This design was run with modified .lib files in place of the original ASAP7 PDK's. Gate delays, capacitances and power were changed (see the excerpt below), so these are not the results of the original ASAP7. The PDK's .lef, .gds and wire RC files are unchanged.

File: src/rtl/fm_sb_pkg.sv
// rtl/fm_sb_pkg.sv - shared types, widths and helpers for the fast-monitoring spy buffers
//
// Purpose : common definitions for the spy-buffer writer and its read pipeline.
// Contents: monitored-width limits, mode and state enums, and the per-buffer
//           address-width helper derived from the AXI byte window of one buffer.
package fm_sb_pkg;

    localparam int MON_DW_MAX        = 256;
    localparam int PB_MODE_WIDTH     = 2;
    localparam int SB_STATE_WIDTH    = 3;
    // Byte-address window one spy buffer occupies on the AXI read-out side.
    localparam int AXI_SB_ADDR_WIDTH = 15;

    typedef enum logic [PB_MODE_WIDTH-1:0] {
        SB_MODE_CIRCULAR = 2'd0,
        SB_MODE_ONESHOT  = 2'd1,
        SB_MODE_HOLD     = 2'd2,
        SB_MODE_PLAYBACK = 2'd3
    } sb_mode_t;

    typedef enum logic [SB_STATE_WIDTH-1:0] {
        SB_IDLE      = 3'd0,
        SB_CAPTURE   = 3'd1,
        SB_POST_TRIG = 3'd2,
        SB_FROZEN    = 3'd3,
        SB_HOLD      = 3'd4,
        SB_PLAYBACK  = 3'd5
    } sb_state_t;

    // Word-address width of a buffer: the AXI byte window minus the byte
    // offset bits of one monitored word (256-bit words give 10 address bits).
    function automatic int sb_addr_width(input int dw);
        return AXI_SB_ADDR_WIDTH - int'($clog2(dw / 8));
    endfunction

endpackage

File: src/rtl/fm_sb_rd_pipe.sv
// rtl/fm_sb_rd_pipe.sv - read-latency valid alignment pipeline for spy-buffer playback
//
// Purpose : delays the "address issued" flag by RD_LAT cycles so the valid
//           lines up with memory read data; data is forced to 0 when not valid.
// Ports   : clk_i, rst_ni    clock, asynchronous active-low reset
//           flush_i          clears every in-flight valid (re-arm)
//           issue_i          a read address is being presented this cycle
//           rdata_i          memory read data
//           vld_o, data_o    aligned playback valid and data
module fm_sb_rd_pipe
    import fm_sb_pkg::*;
#(
    parameter int SB_DW  = MON_DW_MAX,
    parameter int RD_LAT = 2
) (
    input  logic             clk_i,
    input  logic             rst_ni,
    input  logic             flush_i,
    input  logic             issue_i,
    input  logic [SB_DW-1:0] rdata_i,
    output logic             vld_o,
    output logic [SB_DW-1:0] data_o
);

    logic [RD_LAT-1:0] vld_sr_q;
    logic [RD_LAT-1:0] vld_sr_d;

    always_comb begin
        vld_sr_d    = '0;
        vld_sr_d[0] = issue_i & ~flush_i;
        for (int i = 1; i < RD_LAT; i++) begin
            vld_sr_d[i] = vld_sr_q[i-1] & ~flush_i;
        end
    end

    always_ff @(posedge clk_i or negedge rst_ni) begin
        if (!rst_ni) begin
            vld_sr_q <= '0;
        end else begin
            vld_sr_q <= vld_sr_d;
        end
    end

    assign vld_o  = vld_sr_q[RD_LAT-1];
    assign data_o = vld_o ? rdata_i : '0;

endmodule

File: src/rtl/fm_sb_writer.sv
// rtl/fm_sb_writer.sv - write-side capture / playback controller for one spy buffer
//
// Purpose : captures the monitored stream into the spy-buffer memory in circular
//           or one-shot mode with trigger freeze and post-trigger count, holds the
//           buffer for read-out, or plays the buffer back as a stream.
// Ports   : spy_clock, spy_reset_n      clock, asynchronous active-low reset
//           fm_data, fm_vld             monitored stream in
//           pb_mode, arm                mode select (sampled on arm), start pulse
//           freeze_req, post_trig_cnt   trigger pulse and words still written after it
//           mem_we/addr/wdata, mem_rdata  spy-buffer memory port
//           pb_data, pb_vld             playback stream out
//           sb_state, frozen, wrapped, trig_addr, word_cnt  status
module fm_sb_writer
    import fm_sb_pkg::*;
#(
    parameter int SB_DW  = MON_DW_MAX,
    parameter int ADDR_W = sb_addr_width(MON_DW_MAX),
    parameter int RD_LAT = 2
) (
    input  logic                       spy_clock,
    input  logic                       spy_reset_n,
    input  logic [SB_DW-1:0]           fm_data,
    input  logic                       fm_vld,
    input  logic [PB_MODE_WIDTH-1:0]   pb_mode,
    input  logic                       arm,
    input  logic                       freeze_req,
    input  logic [ADDR_W-1:0]          post_trig_cnt,
    output logic                       mem_we,
    output logic [ADDR_W-1:0]          mem_addr,
    output logic [SB_DW-1:0]           mem_wdata,
    input  logic [SB_DW-1:0]           mem_rdata,
    output logic [SB_DW-1:0]           pb_data,
    output logic                       pb_vld,
    output logic [SB_STATE_WIDTH-1:0]  sb_state,
    output logic                       frozen,
    output logic                       wrapped,
    output logic [ADDR_W-1:0]          trig_addr,
    output logic [ADDR_W:0]            word_cnt
);

    localparam logic [ADDR_W-1:0] ADDR_MAX = {ADDR_W{1'b1}};
    localparam logic [ADDR_W-1:0] PTC_ONE  = {{(ADDR_W-1){1'b0}}, 1'b1};

    sb_state_t          state_q, state_d;
    sb_mode_t           mode_q, mode_d;
    logic [ADDR_W-1:0]  wr_ptr_q, wr_ptr_d;
    logic [ADDR_W-1:0]  rd_ptr_q, rd_ptr_d;
    logic [ADDR_W-1:0]  ptc_q, ptc_d;
    logic [ADDR_W-1:0]  trig_addr_q, trig_addr_d;
    logic [ADDR_W:0]    word_cnt_q, word_cnt_d;
    logic               wrapped_q, wrapped_d;
    logic               mem_we_q, mem_we_d;
    logic [ADDR_W-1:0]  mem_addr_q, mem_addr_d;
    logic [SB_DW-1:0]   mem_wdata_q, mem_wdata_d;

    logic               capturing;
    logic               wr_accept;
    logic               at_end;
    logic               oneshot_end;
    logic               trig_now;

    // arm takes priority over everything, so a word arriving in the arm cycle
    // is dropped rather than written at the stale pointer.
    assign capturing   = (state_q == SB_CAPTURE) || (state_q == SB_POST_TRIG);
    assign wr_accept   = fm_vld && capturing && !arm;
    assign at_end      = (wr_ptr_q == ADDR_MAX);
    assign oneshot_end = wr_accept && at_end && (mode_q == SB_MODE_ONESHOT);
    assign trig_now    = freeze_req && !arm && (state_q == SB_CAPTURE);

    // ---------------------------------------------------------------- state register
    always_ff @(posedge spy_clock or negedge spy_reset_n) begin
        if (!spy_reset_n) begin
            state_q <= SB_IDLE;
        end else begin
            state_q <= state_d;
        end
    end

    // ---------------------------------------------------------------- next state
    always_comb begin
        state_d = state_q;
        if (arm) begin
            unique case (sb_mode_t'(pb_mode))
                SB_MODE_CIRCULAR,
                SB_MODE_ONESHOT:  state_d = SB_CAPTURE;
                SB_MODE_HOLD:     state_d = SB_HOLD;
                SB_MODE_PLAYBACK: state_d = SB_PLAYBACK;
                default:          state_d = SB_IDLE;
            endcase
        end else begin
            case (state_q)
                SB_CAPTURE: begin
                    if (oneshot_end) begin
                        state_d = SB_FROZEN;
                    end else if (trig_now) begin
                        state_d = (post_trig_cnt == '0) ? SB_FROZEN : SB_POST_TRIG;
                    end
                end
                SB_POST_TRIG: begin
                    // The write that takes the counter from 1 to 0 is the last one.
                    if (oneshot_end || (wr_accept && (ptc_q == PTC_ONE))) begin
                        state_d = SB_FROZEN;
                    end
                end
                default: state_d = state_q;
            endcase
        end
    end

    // ---------------------------------------------------------------- datapath next
    always_comb begin
        mode_d      = mode_q;
        wr_ptr_d    = wr_ptr_q;
        rd_ptr_d    = rd_ptr_q;
        ptc_d       = ptc_q;
        trig_addr_d = trig_addr_q;
        word_cnt_d  = word_cnt_q;
        wrapped_d   = wrapped_q;
        mem_we_d    = 1'b0;
        mem_addr_d  = mem_addr_q;
        mem_wdata_d = mem_wdata_q;

        if (arm) begin
            mode_d      = sb_mode_t'(pb_mode);
            wr_ptr_d    = '0;
            rd_ptr_d    = '0;
            ptc_d       = '0;
            trig_addr_d = '0;
            word_cnt_d  = '0;
            wrapped_d   = 1'b0;
        end else begin
            if (wr_accept) begin
                mem_we_d    = 1'b1;
                mem_addr_d  = wr_ptr_q;
                mem_wdata_d = fm_data;
                wr_ptr_d    = wr_ptr_q + 1'b1;
                // One-shot freezes on the last address instead of wrapping.
                if (at_end && (mode_q != SB_MODE_ONESHOT)) begin
                    wrapped_d = 1'b1;
                end
                if (!word_cnt_q[ADDR_W]) begin
                    word_cnt_d = word_cnt_q + 1'b1;
                end
                if (state_q == SB_POST_TRIG) begin
                    ptc_d = ptc_q - 1'b1;
                end
            end
            // The trigger position points past a word written in the same cycle.
            if (trig_now) begin
                trig_addr_d = wr_accept ? (wr_ptr_q + 1'b1) : wr_ptr_q;
                ptc_d       = post_trig_cnt;
            end
            if (state_q == SB_PLAYBACK) begin
                rd_ptr_d = rd_ptr_q + 1'b1;
            end
        end
    end

    always_ff @(posedge spy_clock or negedge spy_reset_n) begin
        if (!spy_reset_n) begin
            mode_q      <= SB_MODE_CIRCULAR;
            wr_ptr_q    <= '0;
            rd_ptr_q    <= '0;
            ptc_q       <= '0;
            trig_addr_q <= '0;
            word_cnt_q  <= '0;
            wrapped_q   <= 1'b0;
            mem_we_q    <= 1'b0;
            mem_addr_q  <= '0;
            mem_wdata_q <= '0;
        end else begin
            mode_q      <= mode_d;
            wr_ptr_q    <= wr_ptr_d;
            rd_ptr_q    <= rd_ptr_d;
            ptc_q       <= ptc_d;
            trig_addr_q <= trig_addr_d;
            word_cnt_q  <= word_cnt_d;
            wrapped_q   <= wrapped_d;
            mem_we_q    <= mem_we_d;
            mem_addr_q  <= mem_addr_d;
            mem_wdata_q <= mem_wdata_d;
        end
    end

    // ---------------------------------------------------------------- playback pipe
    fm_sb_rd_pipe #(
        .SB_DW  (SB_DW),
        .RD_LAT (RD_LAT)
    ) u_rd_pipe (
        .clk_i   (spy_clock),
        .rst_ni  (spy_reset_n),
        .flush_i (arm),
        .issue_i (state_q == SB_PLAYBACK),
        .rdata_i (mem_rdata),
        .vld_o   (pb_vld),
        .data_o  (pb_data)
    );

    // ---------------------------------------------------------------- outputs
    // In playback the read pointer drives the address directly so the read
    // latency counts from the first PLAYBACK cycle.
    always_comb begin
        mem_we    = mem_we_q;
        mem_addr  = (state_q == SB_PLAYBACK) ? rd_ptr_q : mem_addr_q;
        mem_wdata = mem_wdata_q;
        sb_state  = state_q;
        frozen    = (state_q == SB_FROZEN) || (state_q == SB_HOLD);
        wrapped   = wrapped_q;
        trig_addr = trig_addr_q;
        word_cnt  = (state_q == SB_HOLD) ? '0 : word_cnt_q;
    end

endmodule

File: config.mk
export PLATFORM = asap7
export DESIGN_NAME = fm_sb_writer
export DESIGN_NICKNAME = d
export VERILOG_FILES = /design/src/rtl/fm_sb_pkg.sv /design/src/rtl/fm_sb_rd_pipe.sv /design/src/rtl/fm_sb_writer.sv
export SDC_FILE = /design/constraint.sdc
export NUM_CORES = 1
export LEC_CHECK = 0
export ABC_AREA = 0
export BUFFER_PORTS_ARGS = -buffer_cell BUFx2_ASAP7_75t_R
export CAP_MARGIN = 30
export CORE_AREA = 1 1 36.4 36.6
export CORNER = TC
export DETAILED_ROUTE_END_ITERATION = 6
export DIE_AREA = 0 0 37.4 37.6
export GPL_ROUTABILITY_DRIVEN = 0
export PLACE_DENSITY = 0.45
export SKIP_CTS_REPAIR_TIMING = 1
export SLEW_MARGIN = 40
export SYNTH_ARGS = -nofsm -noshare
export SYNTH_HDL_FRONTEND = slang
export SYNTH_HIERARCHICAL = 1
export SYNTH_MINIMUM_KEEP_SIZE = 0
export SYNTH_SLANG_ARGS = --single-unit
export TC_NLDM_LIB_FILES = /design/modified/asap7sc7p5t_AO_RVT_TT_nldm_211120.lib /design/modified/asap7sc7p5t_INVBUF_RVT_TT_nldm_220122.lib /design/modified/asap7sc7p5t_OA_RVT_TT_nldm_211120.lib /design/modified/asap7sc7p5t_SIMPLE_RVT_TT_nldm_211120.lib /design/modified/asap7sc7p5t_SEQ_RVT_TT_nldm_220123.lib
File: constraint.sdc
# times in ps, capacitances in fF
create_clock -name spy_clock -period 650 [get_ports spy_clock]
set_clock_uncertainty 20 [all_clocks]
set_input_delay 32.5 -clock spy_clock [delete_from_list [all_inputs] [get_ports spy_clock]]
set_output_delay 32.5 -clock spy_clock [all_outputs]
set_load 1 [all_outputs]
File: asap7_excerpts/config.mk
# Excerpt of asap7/config.mk
# The design's config.mk overrides what is set with ?=.
export DONT_USE_CELLS          = *x1p*_ASAP7* *xp*_ASAP7*
export DONT_USE_CELLS          += SDF* ICG*
export PLACE_DENSITY ?= 0.60
export MIN_ROUTING_LAYER       ?= M2
export MIN_CLK_ROUTING_LAYER   ?= M4
export MAX_ROUTING_LAYER       ?= M7
File: asap7_excerpts/tech.lef
# Excerpt of asap7/lef/asap7_tech_1x_201209.lef
LAYER M1
  TYPE ROUTING ;
  DIRECTION VERTICAL ;
  PITCH 0.036 ;
  WIDTH 0.018 ;
END M1
LAYER M2
  TYPE ROUTING ;
  DIRECTION HORIZONTAL ;
  WIDTH 0.018 ;
  PITCH 0.045 0.036 ;
END M2
LAYER M3
  TYPE ROUTING ;
  DIRECTION VERTICAL ;
  PITCH 0.036 ;
  WIDTH 0.018 ;
END M3
LAYER M4
  TYPE ROUTING ;
  DIRECTION HORIZONTAL ;
  PITCH 0.048 ;
  WIDTH 0.024 ;
END M4
LAYER M5
  TYPE ROUTING ;
  DIRECTION VERTICAL ;
  PITCH 0.048 ;
  WIDTH 0.024 ;
END M5
LAYER M6
  TYPE ROUTING ;
  DIRECTION HORIZONTAL ;
  PITCH 0.064 ;
  WIDTH 0.032 ;
END M6
LAYER M7
  TYPE ROUTING ;
  DIRECTION VERTICAL ;
  PITCH 0.064 ;
  WIDTH 0.032 ;
  TYPE ROUTING ;
  DIRECTION VERTICAL ;
END M7
# Excerpt of asap7/lef/asap7sc7p5t_28_R_1x_220121a.lef
SITE asap7sc7p5t
  CLASS CORE ;
  SIZE 0.054 BY 0.270 ;
END asap7sc7p5t
File: asap7_excerpts/setRC.tcl
# Excerpt of asap7/setRC.tcl
# Resistance in kohm and capacitance in fF, per um of wire. Final timing uses extracted values instead.
set_layer_rc -layer M2 -resistance 4.62311E-02 -capacitance 1.84542E-01
set_layer_rc -layer M3 -resistance 3.63251E-02 -capacitance 1.53955E-01
set_layer_rc -layer M4 -resistance 2.03083E-02 -capacitance 1.89434E-01
set_layer_rc -layer M5 -resistance 1.93005E-02 -capacitance 1.71593E-01
set_layer_rc -layer M6 -resistance 1.18619E-02 -capacitance 1.76146E-01
set_layer_rc -layer M7 -resistance 1.25311E-02 -capacitance 1.47030E-01
set_wire_rc -signal -resistance 3.23151E-02 -capacitance 1.73323E-01
set_wire_rc -clock -resistance 5.13971E-02 -capacitance 1.44549E-01
File: asap7_excerpts/modified/cells.lib
/* Modified .lib (not the original ASAP7 values) */
/* An excerpt, not the whole library; the values are the modified ones that the flow read. Cells:
   for some kinds of gate, the type with the most instances after synthesis of run 1. It also covers
   part of the worst setup path after synthesis of run 1. Some of that path's arcs have their delay
   table, with only the index points near the path's slews and loads. Where several tables fit an
   arc's edges, the slowest sets its delay; tables that set no delay on this path are left out. The
   other tables are samples, cut to their first index points. All files have the units and
   conditions of the first. Other cells, attributes and tables are omitted. */
/* /design/modified/asap7sc7p5t_AO_RVT_TT_nldm_211120.lib (modified) */
library (asap7sc7p5t_AO_RVT_TT_nldm_211120) {
  delay_model : table_lookup;
  capacitive_load_unit (1,ff);
  leakage_power_unit : "1pW";
  time_unit : "1ps";
  voltage_unit : "1V";
  nom_voltage : 0.7;
  lu_table_template (delay_template_7x7_x1) {
    variable_1 : input_net_transition;
    variable_2 : total_output_net_capacitance;
  }
  power_lut_template (power_template_7x7_x1) {
    variable_1 : input_transition_time;
    variable_2 : total_output_net_capacitance;
  }
  cell (AO21x1_ASAP7_75t_R) {
    area : 0.08748;
    leakage_power () {
      value : 141.96;
    }
    pin (Y) {
      direction : output;
      function : "(A1 * A2) + (B)";
      max_capacitance : 46.08;
      timing () {
        related_pin : "A1";
        timing_sense : positive_unate;
        timing_type : combinational;
        cell_rise (delay_template_7x7_x1) {
          index_1 ("5, 10");
          index_2 ("0.72, 1.44, 2.88");
          values ( \
            "16.3236, 19.5276, 25.3494", \
            "17.4083, 20.6107, 26.4272" \
          );
        }
      }
      internal_power () {
        related_pin : "B";
        when : "(!A1 * !A2)";
        rise_power (power_template_7x7_x1) {
          index_1 ("5, 10, 20");
          index_2 ("0.72, 1.44, 2.88");
          values ( \
            "0.0919755, 0.0956647, 0.098685", \
            "0.0881899, 0.0916707, 0.094802", \
            "0.0844808, 0.0874143, 0.0913658" \
          );
        }
      }
    }
    pin (A1) {
      direction : input;
      capacitance : 0.544905;
      rise_capacitance : 0.544905;
      fall_capacitance : 0.536529;
    }
    pin (A2) {
      direction : input;
      capacitance : 0.55862;
      rise_capacitance : 0.55862;
      fall_capacitance : 0.558218;
    }
    pin (B) {
      direction : input;
      capacitance : 0.559322;
      rise_capacitance : 0.55322;
      fall_capacitance : 0.559322;
    }
  }
}
/* /design/modified/asap7sc7p5t_INVBUF_RVT_TT_nldm_220122.lib (modified) */
library (asap7sc7p5t_INVBUF_RVT_TT_nldm_211120) {
  lu_table_template (delay_template_7x7_x1) {
    variable_1 : input_net_transition;
    variable_2 : total_output_net_capacitance;
  }
  cell (BUFx2_ASAP7_75t_R) {
    area : 0.0729;
    leakage_power () {
      value : 120.055;
    }
    pin (Y) {
      direction : output;
      function : "A";
      max_capacitance : 92.16;
    }
    pin (A) {
      direction : input;
      capacitance : 0.523593;
      rise_capacitance : 0.523593;
      fall_capacitance : 0.523545;
    }
  }
  cell (BUFx6f_ASAP7_75t_R) {
    area : 0.1458;
    pin (Y) {
      direction : output;
      function : "A";
      max_capacitance : 184.32;
      timing () {
        related_pin : "A";
        timing_sense : positive_unate;
        timing_type : combinational;
        cell_fall (delay_template_7x7_x1) {
          index_1 ("10, 20, 40");
          index_2 ("5.76, 11.52");
          values ( \
            "21.3317, 25.3629", \
            "25.1224, 29.154", \
            "31.6745, 35.8461" \
          );
        }
      }
    }
    pin (A) {
      direction : input;
      capacitance : 1.17881;
      rise_capacitance : 1.17766;
      fall_capacitance : 1.17881;
    }
  }
  cell (INVx1_ASAP7_75t_R) {
    area : 0.04374;
    leakage_power () {
      value : 72.1339;
    }
    pin (Y) {
      direction : output;
      function : "!A";
      max_capacitance : 46.08;
      timing () {
        related_pin : "A";
        timing_sense : negative_unate;
        timing_type : combinational;
        cell_rise (delay_template_7x7_x1) {
          index_1 ("5, 10, 20");
          index_2 ("0.72, 1.44, 2.88");
          values ( \
            "5.87108, 8.36506, 13.2392", \
            "7.39446, 9.87351, 14.716", \
            "9.85422, 12.9783, 17.9899" \
          );
        }
      }
    }
    pin (A) {
      direction : input;
      capacitance : 0.787309;
      rise_capacitance : 0.787309;
      fall_capacitance : 0.786952;
    }
  }
}
/* /design/modified/asap7sc7p5t_OA_RVT_TT_nldm_211120.lib (modified) */
library (asap7sc7p5t_OA_RVT_TT_nldm_211120) {
  lu_table_template (delay_template_7x7_x1) {
    variable_1 : input_net_transition;
    variable_2 : total_output_net_capacitance;
  }
  cell (OA21x2_ASAP7_75t_R) {
    area : 0.10206;
    leakage_power () {
      value : 154.705;
    }
    pin (Y) {
      direction : output;
      function : "(A1 * B) + (A2 * B)";
      max_capacitance : 92.16;
    }
    pin (A1) {
      direction : input;
      capacitance : 0.538043;
      rise_capacitance : 0.530731;
      fall_capacitance : 0.538043;
    }
    pin (A2) {
      direction : input;
      capacitance : 0.567344;
      rise_capacitance : 0.566406;
      fall_capacitance : 0.567344;
    }
    pin (B) {
      direction : input;
      capacitance : 0.555474;
      rise_capacitance : 0.555474;
      fall_capacitance : 0.548158;
    }
  }
  cell (OAI22x1_ASAP7_75t_R) {
    area : 0.1458;
    pin (Y) {
      direction : output;
      function : "(!A1 * !A2) + (!B1 * !B2)";
      max_capacitance : 46.08;
      timing () {
        related_pin : "B2";
        timing_sense : negative_unate;
        timing_type : combinational;
        when : "(A1 * A2 * !B1)";
        cell_rise (delay_template_7x7_x1) {
          index_1 ("20, 40");
          index_2 ("0.72, 1.44");
          values ( \
            "14.0355, 16.4462", \
            "18.2674, 21.3596" \
          );
        }
      }
    }
    pin (A1) {
      direction : input;
      capacitance : 1.03816;
      rise_capacitance : 1.02259;
      fall_capacitance : 1.03816;
    }
    pin (A2) {
      direction : input;
      capacitance : 1.17195;
      rise_capacitance : 1.17195;
      fall_capacitance : 1.1701;
    }
    pin (B1) {
      direction : input;
      capacitance : 0.949386;
      rise_capacitance : 0.947757;
      fall_capacitance : 0.949386;
    }
    pin (B2) {
      direction : input;
      capacitance : 1.08814;
      rise_capacitance : 1.08814;
      fall_capacitance : 1.07311;
    }
  }
}
/* /design/modified/asap7sc7p5t_SIMPLE_RVT_TT_nldm_211120.lib (modified) */
library (asap7sc7p5t_SIMPLE_RVT_TT_nldm_211120) {
  lu_table_template (delay_template_7x7_x1) {
    variable_1 : input_net_transition;
    variable_2 : total_output_net_capacitance;
  }
  power_lut_template (power_template_7x7_x1) {
    variable_1 : input_transition_time;
    variable_2 : total_output_net_capacitance;
  }
  cell (AND2x2_ASAP7_75t_R) {
    area : 0.08748;
    leakage_power () {
      value : 136.305;
    }
    pin (Y) {
      direction : output;
      function : "(A * B)";
      max_capacitance : 92.16;
      timing () {
        related_pin : "A";
        timing_sense : positive_unate;
        timing_type : combinational;
        cell_rise (delay_template_7x7_x1) {
          index_1 ("5, 10, 20");
          index_2 ("1.44, 2.88");
          values ( \
            "20.6027, 24.4018", \
            "21.8869, 25.6746", \
            "24.3346, 28.1157" \
          );
        }
      }
      internal_power () {
        related_pin : "B";
        rise_power (power_template_7x7_x1) {
          index_1 ("5, 10");
          index_2 ("1.44, 2.88, 5.76");
          values ( \
            "0.211867, 0.221459, 0.231281", \
            "0.207775, 0.217262, 0.227308" \
          );
        }
      }
    }
    pin (A) {
      direction : input;
      capacitance : 0.44466;
      rise_capacitance : 0.44466;
      fall_capacitance : 0.432495;
    }
    pin (B) {
      direction : input;
      capacitance : 0.484216;
      rise_capacitance : 0.483943;
      fall_capacitance : 0.484216;
    }
  }
  cell (NAND2x1_ASAP7_75t_R) {
    area : 0.08748;
    leakage_power () {
      value : 62.0401;
    }
    pin (Y) {
      direction : output;
      function : "(!A) + (!B)";
      max_capacitance : 46.08;
      timing () {
        related_pin : "A";
        timing_sense : negative_unate;
        timing_type : combinational;
        cell_rise (delay_template_7x7_x1) {
          index_1 ("5, 10");
          index_2 ("0.72, 1.44, 2.88");
          values ( \
            "8.40545, 10.8065, 15.4895", \
            "9.79493, 12.2747, 16.9421" \
          );
        }
      }
    }
    pin (A) {
      direction : input;
      capacitance : 1.0694;
      rise_capacitance : 1.0694;
      fall_capacitance : 1.03029;
    }
    pin (B) {
      direction : input;
      capacitance : 1.06956;
      rise_capacitance : 1.06795;
      fall_capacitance : 1.06956;
    }
  }
  cell (NOR2x1_ASAP7_75t_R) {
    area : 0.08748;
    leakage_power () {
      value : 58.2646;
    }
    pin (Y) {
      direction : output;
      function : "(!A * !B)";
      max_capacitance : 46.08;
      timing () {
        related_pin : "A";
        timing_sense : negative_unate;
        timing_type : combinational;
        cell_rise (delay_template_7x7_x1) {
          index_1 ("5, 10");
          index_2 ("0.72, 1.44");
          values ( \
            "7.97669, 10.388", \
            "9.26898, 11.6994" \
          );
        }
      }
    }
    pin (A) {
      direction : input;
      capacitance : 1.04141;
      rise_capacitance : 1.00229;
      fall_capacitance : 1.04141;
    }
    pin (B) {
      direction : input;
      capacitance : 1.05787;
      rise_capacitance : 1.05787;
      fall_capacitance : 1.0553;
    }
  }
  cell (OR3x1_ASAP7_75t_R) {
    area : 0.08748;
    leakage_power () {
      value : 92.8593;
    }
    pin (Y) {
      direction : output;
      function : "(A) + (B) + (C)";
      max_capacitance : 46.08;
    }
    pin (A) {
      direction : input;
      capacitance : 0.632915;
      rise_capacitance : 0.632915;
      fall_capacitance : 0.630671;
    }
    pin (B) {
      direction : input;
      capacitance : 0.591776;
      rise_capacitance : 0.579665;
      fall_capacitance : 0.591776;
    }
    pin (C) {
      direction : input;
      capacitance : 0.592082;
      rise_capacitance : 0.578841;
      fall_capacitance : 0.592082;
    }
  }
  cell (OR4x1_ASAP7_75t_R) {
    area : 0.10206;
    pin (Y) {
      direction : output;
      function : "(A) + (B) + (C) + (D)";
      max_capacitance : 46.08;
      timing () {
        related_pin : "C";
        timing_sense : positive_unate;
        timing_type : combinational;
        cell_fall (delay_template_7x7_x1) {
          index_1 ("10, 20");
          index_2 ("1.44, 2.88");
          values ( \
            "36.5726, 42.4526", \
            "38.3853, 44.2495" \
          );
        }
      }
    }
    pin (A) {
      direction : input;
      capacitance : 0.637907;
      rise_capacitance : 0.637907;
      fall_capacitance : 0.633973;
    }
    pin (B) {
      direction : input;
      capacitance : 0.590485;
      rise_capacitance : 0.578949;
      fall_capacitance : 0.590485;
    }
    pin (C) {
      direction : input;
      capacitance : 0.586121;
      rise_capacitance : 0.574621;
      fall_capacitance : 0.586121;
    }
    pin (D) {
      direction : input;
      capacitance : 0.606938;
      rise_capacitance : 0.593627;
      fall_capacitance : 0.606938;
    }
  }
  cell (TIEHIx1_ASAP7_75t_R) {
    area : 0.04374;
    leakage_power () {
      value : 0.885601;
    }
    pin (H) {
      direction : output;
      function : "1";
    }
  }
  cell (XNOR2x1_ASAP7_75t_R) {
    area : 0.17496;
    pin (Y) {
      direction : output;
      function : "(A * B) + (!A * !B)";
      max_capacitance : 46.08;
      timing () {
        related_pin : "A";
        timing_sense : positive_unate;
        timing_type : combinational;
        when : "B";
        cell_fall (delay_template_7x7_x1) {
          index_1 ("5, 10, 20");
          index_2 ("1.44, 2.88, 5.76");
          values ( \
            "25.5224, 30.8015, 41.0836", \
            "27.6751, 33.06, 43.4615", \
            "31.934, 37.3146, 47.7577" \
          );
        }
      }
    }
    pin (A) {
      direction : input;
      capacitance : 1.41319;
      rise_capacitance : 1.38231;
      fall_capacitance : 1.41319;
    }
    pin (B) {
      direction : input;
      capacitance : 1.41021;
      rise_capacitance : 1.40006;
      fall_capacitance : 1.41021;
    }
  }
  cell (XOR2x2_ASAP7_75t_R) {
    area : 0.16038;
    leakage_power () {
      value : 248.867;
    }
    pin (Y) {
      direction : output;
      function : "(A * !B) + (!A * B)";
      max_capacitance : 92.16;
    }
    pin (A) {
      direction : input;
      capacitance : 0.856378;
      rise_capacitance : 0.780407;
      fall_capacitance : 0.856378;
    }
    pin (B) {
      direction : input;
      capacitance : 0.903989;
      rise_capacitance : 0.903989;
      fall_capacitance : 0.896833;
    }
  }
}
/* /design/modified/asap7sc7p5t_SEQ_RVT_TT_nldm_220123.lib (modified) */
library (asap7sc7p5t_SEQ_RVT_TT_nldm_220123) {
  lu_table_template (delay_template_7x7) {
    variable_1 : input_net_transition;
    variable_2 : total_output_net_capacitance;
  }
  power_lut_template (passive_power_template_7x1) {
    variable_1 : input_transition_time;
  }
  cell (DFFASRHQNx1_ASAP7_75t_R) {
    area : 0.37908;
    leakage_power () {
      value : 279.898;
    }
    pin (QN) {
      direction : output;
      function : "IQN";
      max_capacitance : 46.08;
      timing () {
        related_pin : "CLK";
        timing_sense : non_unate;
        timing_type : rising_edge;
        cell_fall (delay_template_7x7) {
          index_1 ("5, 10");
          index_2 ("0.72, 1.44, 2.88");
          values ( \
            "48.131, 53.4824, 61.8388", \
            "49.7056, 55.0693, 63.4298" \
          );
        }
      }
    }
    pin (CLK) {
      direction : input;
      capacitance : 0.55085;
      rise_capacitance : 0.55085;
      fall_capacitance : 0.548704;
      internal_power () {
        when : "(!D * !RESETN * !SETN * !QN)";
        rise_power (passive_power_template_7x1) {
          index_1 ("5, 10");
          values ( \
            "0.320417, 0.31693" \
          );
        }
      }
    }
    pin (D) {
      direction : input;
      capacitance : 0.668398;
      rise_capacitance : 0.668398;
      fall_capacitance : 0.664918;
    }
    pin (RESETN) {
      direction : input;
      capacitance : 0.88035;
      rise_capacitance : 0.88035;
      fall_capacitance : 0.877416;
    }
    pin (SETN) {
      direction : input;
      capacitance : 1.28455;
      rise_capacitance : 1.28192;
      fall_capacitance : 1.28455;
    }
    ff (IQN,IQNN) {
      clear : "!SETN";
      clocked_on : "CLK";
      next_state : "!D";
      preset : "!RESETN";
    }
  }
}
(results with the modified .lib)
* Word-level counts from Yosys, hierarchy flattened
Cells that the tools add are included.
** Operators by class
- $add $sub $neg :: 4
- Equality and inequality tests :: 15
- Multiplexer cells :: 28
- Bitwise gates (word level) :: 3
- Reduce and logical (&&, ||, !) cells :: 27
** Operators by type and width (number)
- 2-to-1 mux 256 bit :: 1
- 2-to-1 mux 10 bit :: 11
- 2-to-1 mux 11 bit :: 4
- adder 10 x 1 -> 10 bit, second input constant :: 2
- 2-to-1 mux 3 bit :: 4
- adder 11 x 1 -> 11 bit, second input constant :: 1
- == test 10 x 1 -> 1 bit, second input constant :: 1
- == test 10 bit, second input constant :: 1
- zero test 10 bit :: 1
- subtractor 10 x 1 -> 10 bit, second input constant :: 1
- case mux 3 bit (3 select lines) :: 1
- nonzero test 3 bit :: 3
- logical AND 1 bit :: 8
- AND reduction 2 bit :: 4
- nonzero test 2 bit :: 4
- == test 3 x 2 -> 1 bit, second input constant :: 2
- == test 3 bit, second input constant :: 2
- 2-to-1 mux 1 bit :: 6
- case mux 3 bit (2 select lines) :: 1
- == test 2 x 1 -> 1 bit, second input constant :: 2
- == test 2 bit, second input constant :: 2
- inequality test 4 bit, second input constant :: 1
- == test 3 x 1 -> 1 bit, second input constant :: 1
- logical OR 1 bit :: 3
- 9 further kinds :: 10
** Storage, ports and cells
- Register bits after elaboration :: 326
- Output and inout port bits :: 550

* Depth between registers and ports, before layout
Gate-level depths: netlist of run 1.
- Depth after elaboration :: 10
- Depth in mapped cells :: 9

* Modules after synthesis
The synthesis of run 1 kept the hierarchy.
** Modules (own cells, without submodules)
- fm_sb_writer :: times used 1, cells an instance 1443, area an instance 215.376 µm²
- fm_sb_rd_pipe :: times used 1, cells an instance 291, area an instance 29.014 µm²

* Worst setup path after synthesis of run 1
No wires, ideal clock.
- Kind :: register -> register
- Start :: reg state_q[1], in the netlist sb_state[1]
- End :: reg trig_addr_q[6], in the netlist trig_addr[6]
- Setup time :: 25.6 ps
- Data arrival time :: 265.9 ps
- Required time :: 604.4 ps
- Path slack :: 338.5 ps
- Stages on the path, launching flop included :: 8
- Buffers on the path :: 2
- Cell sequence :: DFFASRHQNx1 > BUFx6f > XNOR2x1 > OR3x1 > BUFx6f > OR4x1 > XNOR2x1 > OAI22x1
** On the way
- Cells in the longest elaborated chain, start to end :: 7
** Ends and longest elaborated chain
- start: declaration :: RTL line fm_sb_writer.sv:44 : sb_state_t state_q, state_d;
- start signal: assignment :: RTL line fm_sb_writer.sv:75 : state_q <= state_d;
- == test 3 x 1 -> 1 bit or == test 3 x 2 -> 1 bit (tied branches) :: RTL line fm_sb_writer.sv:64, fm_sb_writer.sv:68
- logical OR 1 bit :: RTL line fm_sb_writer.sv:64 : assign capturing = (state_q == SB_CAPTURE) || (state_q == SB_POST_TRIG);
- logical AND 1 bit (2 in a row) :: RTL line fm_sb_writer.sv:65 : assign wr_accept = fm_vld && capturing && !arm;
- 2-to-1 mux 10 bit
- 2-to-1 mux 10 bit :: RTL line fm_sb_writer.sv:149 : if (trig_now) begin
- 2-to-1 mux 10 bit :: RTL line fm_sb_writer.sv:123 : if (arm) begin
- end signal: assignment :: RTL line fm_sb_writer.sv:176 : trig_addr_q <= trig_addr_d;
- end: declaration :: RTL line fm_sb_writer.sv:49 : logic [ADDR_W-1:0] trig_addr_q, trig_addr_d;
Several ways; a longest one is shown, not always the timed one. The select of a mux whose other input is x is not followed.
A chain may end at the register's enable or synchronous reset.

* Worst setup path after layout of run 1
- Start :: reg state_q[0], in the netlist sb_state[0]
- End :: reg mem_wdata_q[199], in the netlist mem_wdata[199]
** On the way
- Cells in the longest elaborated chain, start to end :: 5
** Ends and longest elaborated chain
- == test 3 x 1 -> 1 bit or == test 3 x 2 -> 1 bit (tied branches) :: RTL line fm_sb_writer.sv:64
- logical OR 1 bit * :: RTL line fm_sb_writer.sv:64
- logical AND 1 bit * (2 in a row) :: RTL line fm_sb_writer.sv:65
- AND reduction 2 bit (no line) *
- end signal: assignment :: RTL line fm_sb_writer.sv:181 : mem_wdata_q <= mem_wdata_d;
- end: declaration :: RTL line fm_sb_writer.sv:54 : logic [SB_DW-1:0] mem_wdata_q, mem_wdata_d;
Every way passes the cells marked *; elsewhere a longest branch is shown, timed or not.

* Use of the excerpt's cells after synthesis of run 1
** Cells by type
- AND2x2 :: number 524, area of all instances 45.840 µm²
- DFFASRHQNx1 :: number 326, area of all instances 123.580 µm²
- INVx1 :: number 280, area of all instances 12.247 µm²
- AO21x1 :: number 148, area of all instances 12.947 µm²
- BUFx2 :: number 46, area of all instances 3.353 µm²
- BUFx6f :: number 45, area of all instances 6.561 µm²
- NOR2x1 :: number 20, area of all instances 1.750 µm²
- OR3x1 :: number 18, area of all instances 1.575 µm²
- NAND2x1 :: number 17, area of all instances 1.487 µm²
- OR4x1 :: number 13, area of all instances 1.327 µm²
- OA21x2 :: number 11, area of all instances 1.123 µm²
- XOR2x2 :: number 8, area of all instances 1.283 µm²
- OAI22x1 :: number 4, area of all instances 0.583 µm²
- XNOR2x1 :: number 3, area of all instances 0.525 µm²
- TIEHIx1 :: number 2, area of all instances 0.087 µm²
- types not in the excerpt (22) :: number 269, area of all instances 30.122 µm²
- total :: number 1734, area of all instances 244.390 µm²

* Cell delays on the worst setup path before layout of run 1
No wires, ideal clock.
** Start of the path
- Kind :: register -> register
- Clock arrival at the launching flip-flop :: 0.0 ps
** Arcs
- DFFASRHQNx1 :: arc CLK -> QN, edges rise -> fall, input transition 0.0 ps, output load 1.18 fF, cell delay 50.0 ps, arrival at the output 50.0 ps
- BUFx6f :: arc A -> Y, edges fall -> fall, input transition 23.3 ps, output load 6.17 fF, cell delay 26.5 ps, arrival at the output 76.5 ps
- XNOR2x1 :: arc A -> Y, edges fall -> fall, input transition 12.8 ps, output load 4.36 fF, cell delay 39.6 ps, arrival at the output 116.1 ps
- OR3x1 :: arc B -> Y, edges fall -> fall, input transition 44.1 ps, output load 1.18 fF, cell delay 34.2 ps, arrival at the output 150.3 ps
- BUFx6f :: arc A -> Y, edges fall -> fall, input transition 14.0 ps, output load 6.45 fF, cell delay 23.3 ps, arrival at the output 173.6 ps
- OR4x1 :: arc C -> Y, edges fall -> fall, input transition 12.9 ps, output load 2.33 fF, cell delay 40.7 ps, arrival at the output 214.4 ps
- XNOR2x1 :: arc B -> Y, edges fall -> fall, input transition 22.5 ps, output load 2.13 fF, cell delay 35.8 ps, arrival at the output 250.2 ps
- OAI22x1 :: arc B2 -> Y, edges fall -> rise, input transition 28.7 ps, output load 0.67 fF, cell delay 15.7 ps, arrival at the output 265.9 ps
** At the end point
- Data arrival time :: 265.9 ps
- Required time :: 604.4 ps
- Path slack :: 338.5 ps

(results with the modified .lib)
==> out/qor_table.md, run 1 <==
| Result | Value |
| --- | --- |
| Fraction of final layout cells with drive strength greater than 1 | 67.2% |
| Die width | 37.4 µm |
| Worst Max-Slew Pin Slew | 231 ps |
| First DRT Iteration DRCs | 397 |
| Filler cell count | 6412 |
| WL M4 | 2270 µm |
| DRC violation count after routing | 0 |
| Type of the worst min-delay path | primary input to flop |
| Pins over their slew limit | 0 |
| Area of the core | 1250 µm² |
| CTS tree | built |
| Antenna violation net count after detailed routing | 0 |
| Worst vdd ir | 2.01 mV |
| Power Dens Cells | 6980 nW/µm² |
| Setup crit end kind | flop |
| Run status | complete, but fails checks |
| Effective utilization at floorplan | 19.5% |
| Worst EP arrival | 567 ps |
| List of most frequent post-synthesis cells | 524 x AND2x2, 326 x DFFASRHQNx1, 280 x INVx1, 148 x AO21x1, 118 x AO21x2 |
| Area growth from synthesis to layout | 63.4% |
| Synth cell types | 37 |
| Switching Share | 33.3% |
| HP Start | fm_data[162] |
| Critical path cell sequence | XNOR2x1 -> OR3x1 -> INVx5 -> BUFx24 -> BUFx6f -> AND2x2 -> BUFx2 -> AO21x1 -> BUFx2 |
| DP HPWL | 10400 µm |
| Area of the mapped netlist | 244 µm² |
| Area share of the leading cell type in the synthesized netlist | 50.6% |
| Die area | 1410 µm² |
| Worst path top cell family by delay | buffers and inverters |
| Row count | 131 |
| Share of the cycle needed by the critical path after routing | 77.3% |
| Max-capacitance violation count | 0 |
| Post-route worst setup slack | 148 ps |
| Avg Inst Size Synth | 0.141 µm² |
| Setup WS pre-CTS | 180 ps |
| Ratio of routed vias to standard cells | 6.02 |
| Setup repair after global routing missed its margin | no |
| Antenna cells | 0 |
| Gate count of the mapped netlist | 1734 |
| Top-level port count | 1079 |
| Reg2Reg Launch Point | sb_state[0]$_DFFE_PN0P_ |
| Gr ovfl total | 0 |
| Share of flip-flops with an asynchronous set or reset after synthesis | 100% |
| Min Hold Slack | -55.0 ps |
| Final critical delay including setup and external delays | 502 ps |
| Fmax | 1990 MHz |
| Total clock buffers created by CTS | 23 |
| Internal power summed over all cells | 0.00186 W |
| Violations in the final reports | negative hold slack |
| Post-synthesis sequential element count | 326 |
| Clk sinks | 326 |
| First-pass GRT wire length | 16000 µm |
| CTS root buffer | BUFx8 |
| Final setup violating endpoints | 0 |
| Top cells by area, synth | DFFASRHQNx1 51%, AND2x2 19%, AO21x1 5.3% |
| DRT Wirelength | 12800 µm |
| Highest cell delay on the worst timing path | 86 ps |
| Setup Crit Path Kind | flop to flop |
| Ys Warns | 33 |
| DIE HEIGHT | 37.6 µm |
| Sequential fraction of design power | 41.9% |
| Crit path max fanout | 55 |
| Buffers on Ports | 1078 |
| Relative contribution of combinational cells to total power | 41.7% |
| Overall routing resource usage | 10.1% |
| Buffer and inverter count on the worst path | 5 |
| Sort of element at the start of the critical path | flop |
| M3 Wirelength | 5170 µm |
| Detailed-route via count | 24700 |
| Power share of the clock group | 16.5% |
| H-tree lvl count | 1 |
| Critical-path top delay cell | DFFASRHQNx1 |
| Proportion of synthesized chip area in sequential cells | 50.6% |
| Total net switching power | 0.000927 W |
| Most numerous cell in the Yosys netlist | AND2x2 |
| Crit-path most repeated cell | BUFx2 |
| Total Negative Setup Slacks | 0 ps |
| Clock transition at the registers of the reported paths | 19 ps |
| Slew margin rel. | 27.8% |
| Number of nets in the layout | 4294 |
| Most instantiated flip-flop cell in the synthesis netlist | DFFASRHQNx1 |
| Vias in the first global route | 19500 |
| Maximum number of pins on one net before global-route repair | 113 |
| M2 Wirelength | 3680 µm |
| Maximum buffer depth of the clock tree | 3 |
| Required time at the endpoint of the critical path | 714 ps |
| Detailed-route wire length per cell | 3.11 µm |
| Static Leakage | 336 nW |
| Cell taking the most area after synthesis | DFFASRHQNx1 |
| Latest clock arrival within the worst-skew pair | 109 ps |
| Number of iterations in the first detailed-routing pass | 4 |
| Final-report hold violation count | 120 |
| Worst setup path startpoint | sb_state[0]$_DFFE_PN0P_ |
[power groups by stage]
stage	logic [W]	clock network [W]	registers (W)
global placement	0.000990	0	0.00118
finish	0.00116	0.000459	0.00117
global route	0.00123	0.000484	0.00118
CTS	0.000998	0.000465	0.00117
floorplan	0.000595	0	0.00117
detailed placement	0.000993	0	0.00118
[state kept, by name (all words and copies together) (netlist names), 2 cells and up]
register	flops
ptc_q	10
word_cnt_q	11
wr_ptr_q	10
mode_q	2
u_rd_pipe/vld_sr_q	2
mem_addr_q	10
sb_state	3
rd_ptr_q	10
trig_addr	10
mem_wdata	256
[logic make-up after synthesis]
family / Yosys count / synth area share, %
buf+inv: 389 / 10.1
xor+xnor: 18 / 1.21
simple gates: 666 / 24.6
flops: 326 / 50.6
other cells: 2 / 0.0358
compound gates: 333 / 13.5
[metrics by stage]
step	instance area (µm²)	instances	power, W	utilization [%]	hold slack (ps)
6_report	399	4108	0.00279	31.9	-55.0
5_1_grt	399	4108	0.00289	31.9	-62.0
4_1_cts	347	3417	0.00263	27.8	-90.8
3_5_place_dp	339	3377	0.00218	27.1	28.6
3_3_place_gp	337	3372	0.00217	26.9	28.3
2_1_floorplan	259	2058	0.00177	-	-6.97
[cell type report]
cell class / count / area [µm²] / share of cell area [%]
timing repair buffer: 1788 / 134 / 33.7
inverter: 283 / 12.5 / 3.13
sequential: 326 / 124 / 31.0
tie: 326 / 14.3 / 3.57
clock buffer: 32 / 7.90 / 1.98
multi-input combinational: 1017 / 96.2 / 24.1
tap: 328 / 9.56 / 2.40
clock inverter: 8 / 0.919 / 0.230
[placed cells by master (no fill, tap or decap), drive strengths merged]
cell type / synthesis / final
OR4: 13 / 13
AO32: 2 / 2
AOI211: 3 / 3
TIEHI: 2 / 326
NOR2: 20 / 20
AND3: 27 / 27
INV: 283 / 290
OA21: 11 / 11
OA211: 8 / 8
AND4: 5 / 5
OAI22: 4 / 4
OR2: 9 / 9
CKINVDC: 0 / 1
XNOR2: 9 / 9
AND5: 4 / 4
BUF: 106 / 1820
OAI21: 10 / 10
OR3: 18 / 18
DFFASRHQN: 326 / 326
OA31: 1 / 1
AO21: 266 / 266
AOI21: 28 / 28
OR5: 6 / 6
AND2: 547 / 547
NAND2: 17 / 17
XOR2: 9 / 9
[path summary, 6_finish.rpt]
path	endpoint	slack (ps)	cells after the start
worst max-delay path	mem_wdata[199]$_DFFE_PN0P_	148	9
worst min-delay path	mem_wdata[162]$_DFFE_PN0P_	-55	3
worst max register to register	mem_wdata[199]$_DFFE_PN0P_	148	9
worst min register to register	u_rd_pipe/vld_sr_q[1]$_DFF_PN0_	27	1
max in group asynchronous	mem_wdata[89]$_DFFE_PN0P_	320	8
min in group asynchronous	mem_wdata[184]$_DFFE_PN0P_	8	6
[layer usage]
layer  up-vias  GRT usage, %  part of all wire (%)
M1        9019             -                     -
M7           -             0                     0
M4         737          9.25                    18
M6           8         0.206                  0.20
M5          12          8.03                    13
M2       13100          16.6                    29
M3        1859          16.9                    40
[worst register-to-register path, stage delays in order, from the launching register on]
cell,delay (ps)
DFFASRHQNx1,86
XNOR2x1,62
OR3x1,51
INVx5,20
BUFx24,38
BUFx6f,77
AND2x2,72
BUFx2,19
AO21x1,15
BUFx2,19
Note: power is estimated with default switching activity, not from simulation.
==> inputs of run 2 (changes only) <==
--- a/config.mk
+++ b/config.mk
@@ -5,15 +5,15 @@
 export SDC_FILE = /design/constraint.sdc
 export NUM_CORES = 1
 export LEC_CHECK = 0
-export ABC_AREA = 0
+export ABC_AREA = 1
 export BUFFER_PORTS_ARGS = -buffer_cell BUFx2_ASAP7_75t_R
 export CAP_MARGIN = 30
-export CORE_AREA = 1 1 36.4 36.6
+export CORE_AREA = 1 1 36.3 36.5
 export CORNER = TC
 export DETAILED_ROUTE_END_ITERATION = 6
-export DIE_AREA = 0 0 37.4 37.6
+export DIE_AREA = 0 0 37.3 37.5
 export GPL_ROUTABILITY_DRIVEN = 0
-export PLACE_DENSITY = 0.45
+export PLACE_DENSITY = 0.46
 export SKIP_CTS_REPAIR_TIMING = 1
 export SLEW_MARGIN = 40
 export SYNTH_ARGS = -nofsm -noshare
==> constraint.sdc (replaced) <==
# times in ps, capacitances in fF
create_clock -name spy_clock -period 470 [get_ports spy_clock]
set_clock_uncertainty 20 [all_clocks]
set_input_delay 23.5 -clock spy_clock [delete_from_list [all_inputs] [get_ports spy_clock]]
set_output_delay 23.5 -clock spy_clock [all_outputs]
set_load 1 [all_outputs]
(results with the modified .lib)
==> run 2 against run 1 <==
  * The run still ends with negative hold slack unresolved
  * First-iteration DRC count shrank 4.5%
  * Area after synthesis grew 5.6%
  * Final area grew 5.5%
  * Sequential cell count is the same
  * Combinational power grew 62%
  * Clock power grew 40%
  * Global-route usage grew 0.37 points
  * Largest cell class unchanged
  * Total power grew 55%
  * Final cell count grew 11%
  * Count of clock-buffer cells in the layout is the same
==> out/qor_table.md, run 2 <==
| Result | Value | Change |
| --- | --- | --- |
| H-tree lvl count | 1 | unchanged |
| Maximum buffer depth of the clock tree | 3 | unchanged |
| Setup repair after global routing missed its margin | no |  |
| Max-capacitance violation count | 0 | unchanged |
| Latest clock arrival within the worst-skew pair | 106 ps | -3 ps |
| Die area | 1400 µm² | -0.53% |
| Buffers on Ports | 1078 | unchanged |
| Overall routing resource usage | 10.4% | +0.37 points |
| Clk sinks | 326 | unchanged |
| Commonest cells after routing, fill and taps aside | 1841 x BUFx2, 596 x INVx1, 573 x NOR2x1, 326 x DFFASRHQNx1, 326 x TIEHIx1 |  |
| Detailed-route wire length per cell | 2.87 µm | -7.5% |
| Worst Max-Slew Pin Slew | 189 ps | -41.7 ps |
| Ratio of routed vias to standard cells | 5.84 | -2.9% |
| Sort of element at the start of the critical path | flop |  |
| Effective utilization at floorplan | 20.7% | +1.2 points |
| Sequential fraction of design power | 41.7% | -0.2 points |
| Antenna violation net count after detailed routing | 0 | unchanged |
| Maximum number of pins on one net before global-route repair | 114 | +0.88% |
| Row count | 131 | unchanged |
| CTS root buffer | BUFx8 |  |
| Worst EP arrival | 393 ps | -174 ps |
| Fmax | 2290 MHz |  |
| Power after layout | 0.00432 W | +55% |
| Run status | complete, but fails checks |  |
| Most numerous cell in the Yosys netlist | INVx1 |  |
| Cell taking the most area after synthesis | DFFASRHQNx1 |  |
| Total net switching power | 0.00156 W | +68% |
| Fraction of final layout cells with drive strength greater than 1 | 46.3% | -21 points |
| Min Hold Slack | -78.3 ps | -23.3 ps |
| Worst vdd ir | 3.33 mV | +65% |
| Final instance count without filler cells | 4576 | +11% |
| Proportion of synthesized chip area in sequential cells | 47.9% | -2.7 points |
| Cells after DPL | 3766 | +12% |
| Share of flip-flops with an asynchronous set or reset after synthesis | 100% | unchanged |
| Critical path cell sequence | NOR2x2 -> NAND2x2 -> BUFx3 -> NOR2x1 -> AO21x1 -> BUFx2 |  |
| Antenna cells | 0 | unchanged |
| Post-synthesis sequential element count | 326 | unchanged |
| Post-route worst setup slack | 33.5 ps | -114 ps |
| Static Leakage | 294 nW | -13% |
| Final-report hold violation count | 302 | +150% |
| Clock transition at the registers of the reported paths | 18 ps | about the same |
| Number of flip-flops under the largest register name | 256 | unchanged |
| Gr ovfl total | 0 | unchanged |
| Setup WS pre-CTS | 94.1 ps | -86.3 ps |
| Detailed-route via count | 26700 | +8.2% |
| Highest cell delay on the worst timing path | 92 ps | +6 ps |
| First DRT Iteration DRCs | 379 | -4.5% |
| Die width | 37.3 µm | -0.27% |
| Switching Share | 36.0% | +2.8 points |
| Area of the core | 1250 µm² | -0.31% |
| Slew margin rel. | 40.8% | +13 points |
| List of most frequent post-synthesis cells | 596 x INVx1, 574 x NOR2x1, 326 x DFFASRHQNx1, 304 x AO21x1, 59 x NAND2x1 |  |
| Type of the worst min-delay path | primary input to flop |  |
| Area growth from synthesis to layout | 63.2% | about the same |
| DRC violation count after routing | 0 | unchanged |
| Number of nets in the layout | 4761 | +11% |
| Commonest non-fill, non-tap cell in the layout | BUFx2 |  |
| Vias in the first global route | 21000 | +7.7% |
| Final setup violating endpoints | 0 | unchanged |
| Violations in the final reports | negative hold slack |  |
| Synth cell types | 34 | -8.1% |
| Gate count of the mapped netlist | 2097 | +21% |
| Power share of the clock group | 14.9% | -1.6 points |
| Top cells by area, synth | DFFASRHQNx1 48%, NOR2x1 19%, AO21x1 10% |  |
| Crit path max fanout | 14 | -75% |
| Top-level port count | 1079 | unchanged |
| Most instantiated flip-flop cell in the synthesis netlist | DFFASRHQNx1 |  |
| DIE HEIGHT | 37.5 µm | -0.27% |
| Area share of the leading cell type in the synthesized netlist | 47.9% | -2.7 points |
| Avg Inst Size Synth | 0.123 µm² | -13% |
| Total clock buffers created by CTS | 23 | unchanged |
| Final critical delay including setup and external delays | 437 ps |  |
| Setup crit end kind | primary output |  |
| Area of the mapped netlist | 258 µm² | +5.6% |
| CTS tree | built |  |
| Power Dens Cells | 10300 nW/µm² | +47% |
| First-pass GRT wire length | 16600 µm | +3.8% |
| Setup Crit Path Kind | flop to primary output |  |
| Ys Warns | 33 | unchanged |
| Pins over their slew limit | 0 | unchanged |
| Share of the cycle needed by the critical path after routing | 92.9% |  |
| Number of iterations in the first detailed-routing pass | 4 | unchanged |
| DP HPWL | 11000 µm | +5.6% |
| Filler cell count | 6711 | +4.7% |
| Required time at the endpoint of the critical path | 427 ps | -288 ps |
| Internal power summed over all cells | 0.00277 W | +49% |
| Critical-path top delay cell | DFFASRHQNx1 |  |
| Relative contribution of combinational cells to total power | 43.4% | +1.7 points |
| DRT Wirelength | 13100 µm | +3.1% |
[run 2: area by class of cell]
cell class	count	area [µm²]	area share [%]
Timing Repair Buffer	1892	141	33.5
Clock inverter	9	0.948	0.225
Inverter	601	26.4	6.26
Multi-Input combinational cell	1062	97.1	23.0
Tap cell	328	9.56	2.27
Clock buffer	32	8.12	1.93
Tie cell	326	14.3	3.39
Sequential cell	326	124	29.3
[run 2: metrics by stage]
stage | setup TNS [ps] | util (%) | cell area (µm²)
final | 0 | 33.8 | 421
after global routing | 0 | 33.8 | 421
after CTS | -137 | 29.2 | 364
after detailed placement | 0 | 28.5 | 355
after global placement | 0 | 28.5 | 355
after floorplan | 0 | - | 272
[run 2: final timing paths]
path | start | end | slack, ps | cells past startpoint
worst max register to register | sb_state[2]$_DFFE_PN0P_ | mem_wdata[201]$_DFFE_PN0P_ | 65 | 9
worst min-delay path | fm_data[234] | mem_wdata[234]$_DFFE_PN0P_ | -78 | 2
max in group asynchronous | spy_reset_n | mem_wdata[103]$_DFFE_PN0P_ | 229 | 9
worst min register to register | u_rd_pipe/vld_sr_q[0]$_DFF_PN0_ | u_rd_pipe/vld_sr_q[1]$_DFF_PN0_ | 27 | 1
worst max-delay path | sb_state[2]$_DFFE_PN0P_ | mem_addr[4] | 33 | 6
min in group asynchronous | spy_reset_n | mem_addr_q[4]$_DFFE_PN0P_ | 12 | 7
[run 2: power groups by stage]
stage          clock (W)  combinational (W)  sequential [W]
2_1_floorplan          0           0.000997         0.00177
3_3_place_gp           0            0.00153         0.00183
3_5_place_dp           0            0.00155         0.00182
4_1_cts         0.000655            0.00155         0.00180
5_1_grt         0.000681            0.00199         0.00182
6_report        0.000644            0.00188         0.00180
[run 2: logic make-up after synthesis]
logic type      Yosys count  synth area share [%]
buf+inv                 707                  14.5
flops                   326                  47.9
other cells               2                0.0339
compound gates          365                  13.1
simple gates            697                  24.5
[run 2: critical path: cells and delay by family, from the launching register on]
family / cells / cell delay, ps
AOI/OAI and AO/OA: 1 / 24
buffers and inverters: 2 / 70
DFF: 1 / 92
and+or+nand+nor: 3 / 94
[run 2: metal layers]
metal | track usage (%) | up-vias | wire [µm]
M7 | 0 | - | 3
M6 | 0.00440 | 6 | 1
M5 | 6.11 | 16 | 1130
M4 | 9.12 | 639 | 2150
M3 | 18.1 | 1970 | 5570
M2 | 19.0 | 14100 | 4290
M1 | - | 9974 | -
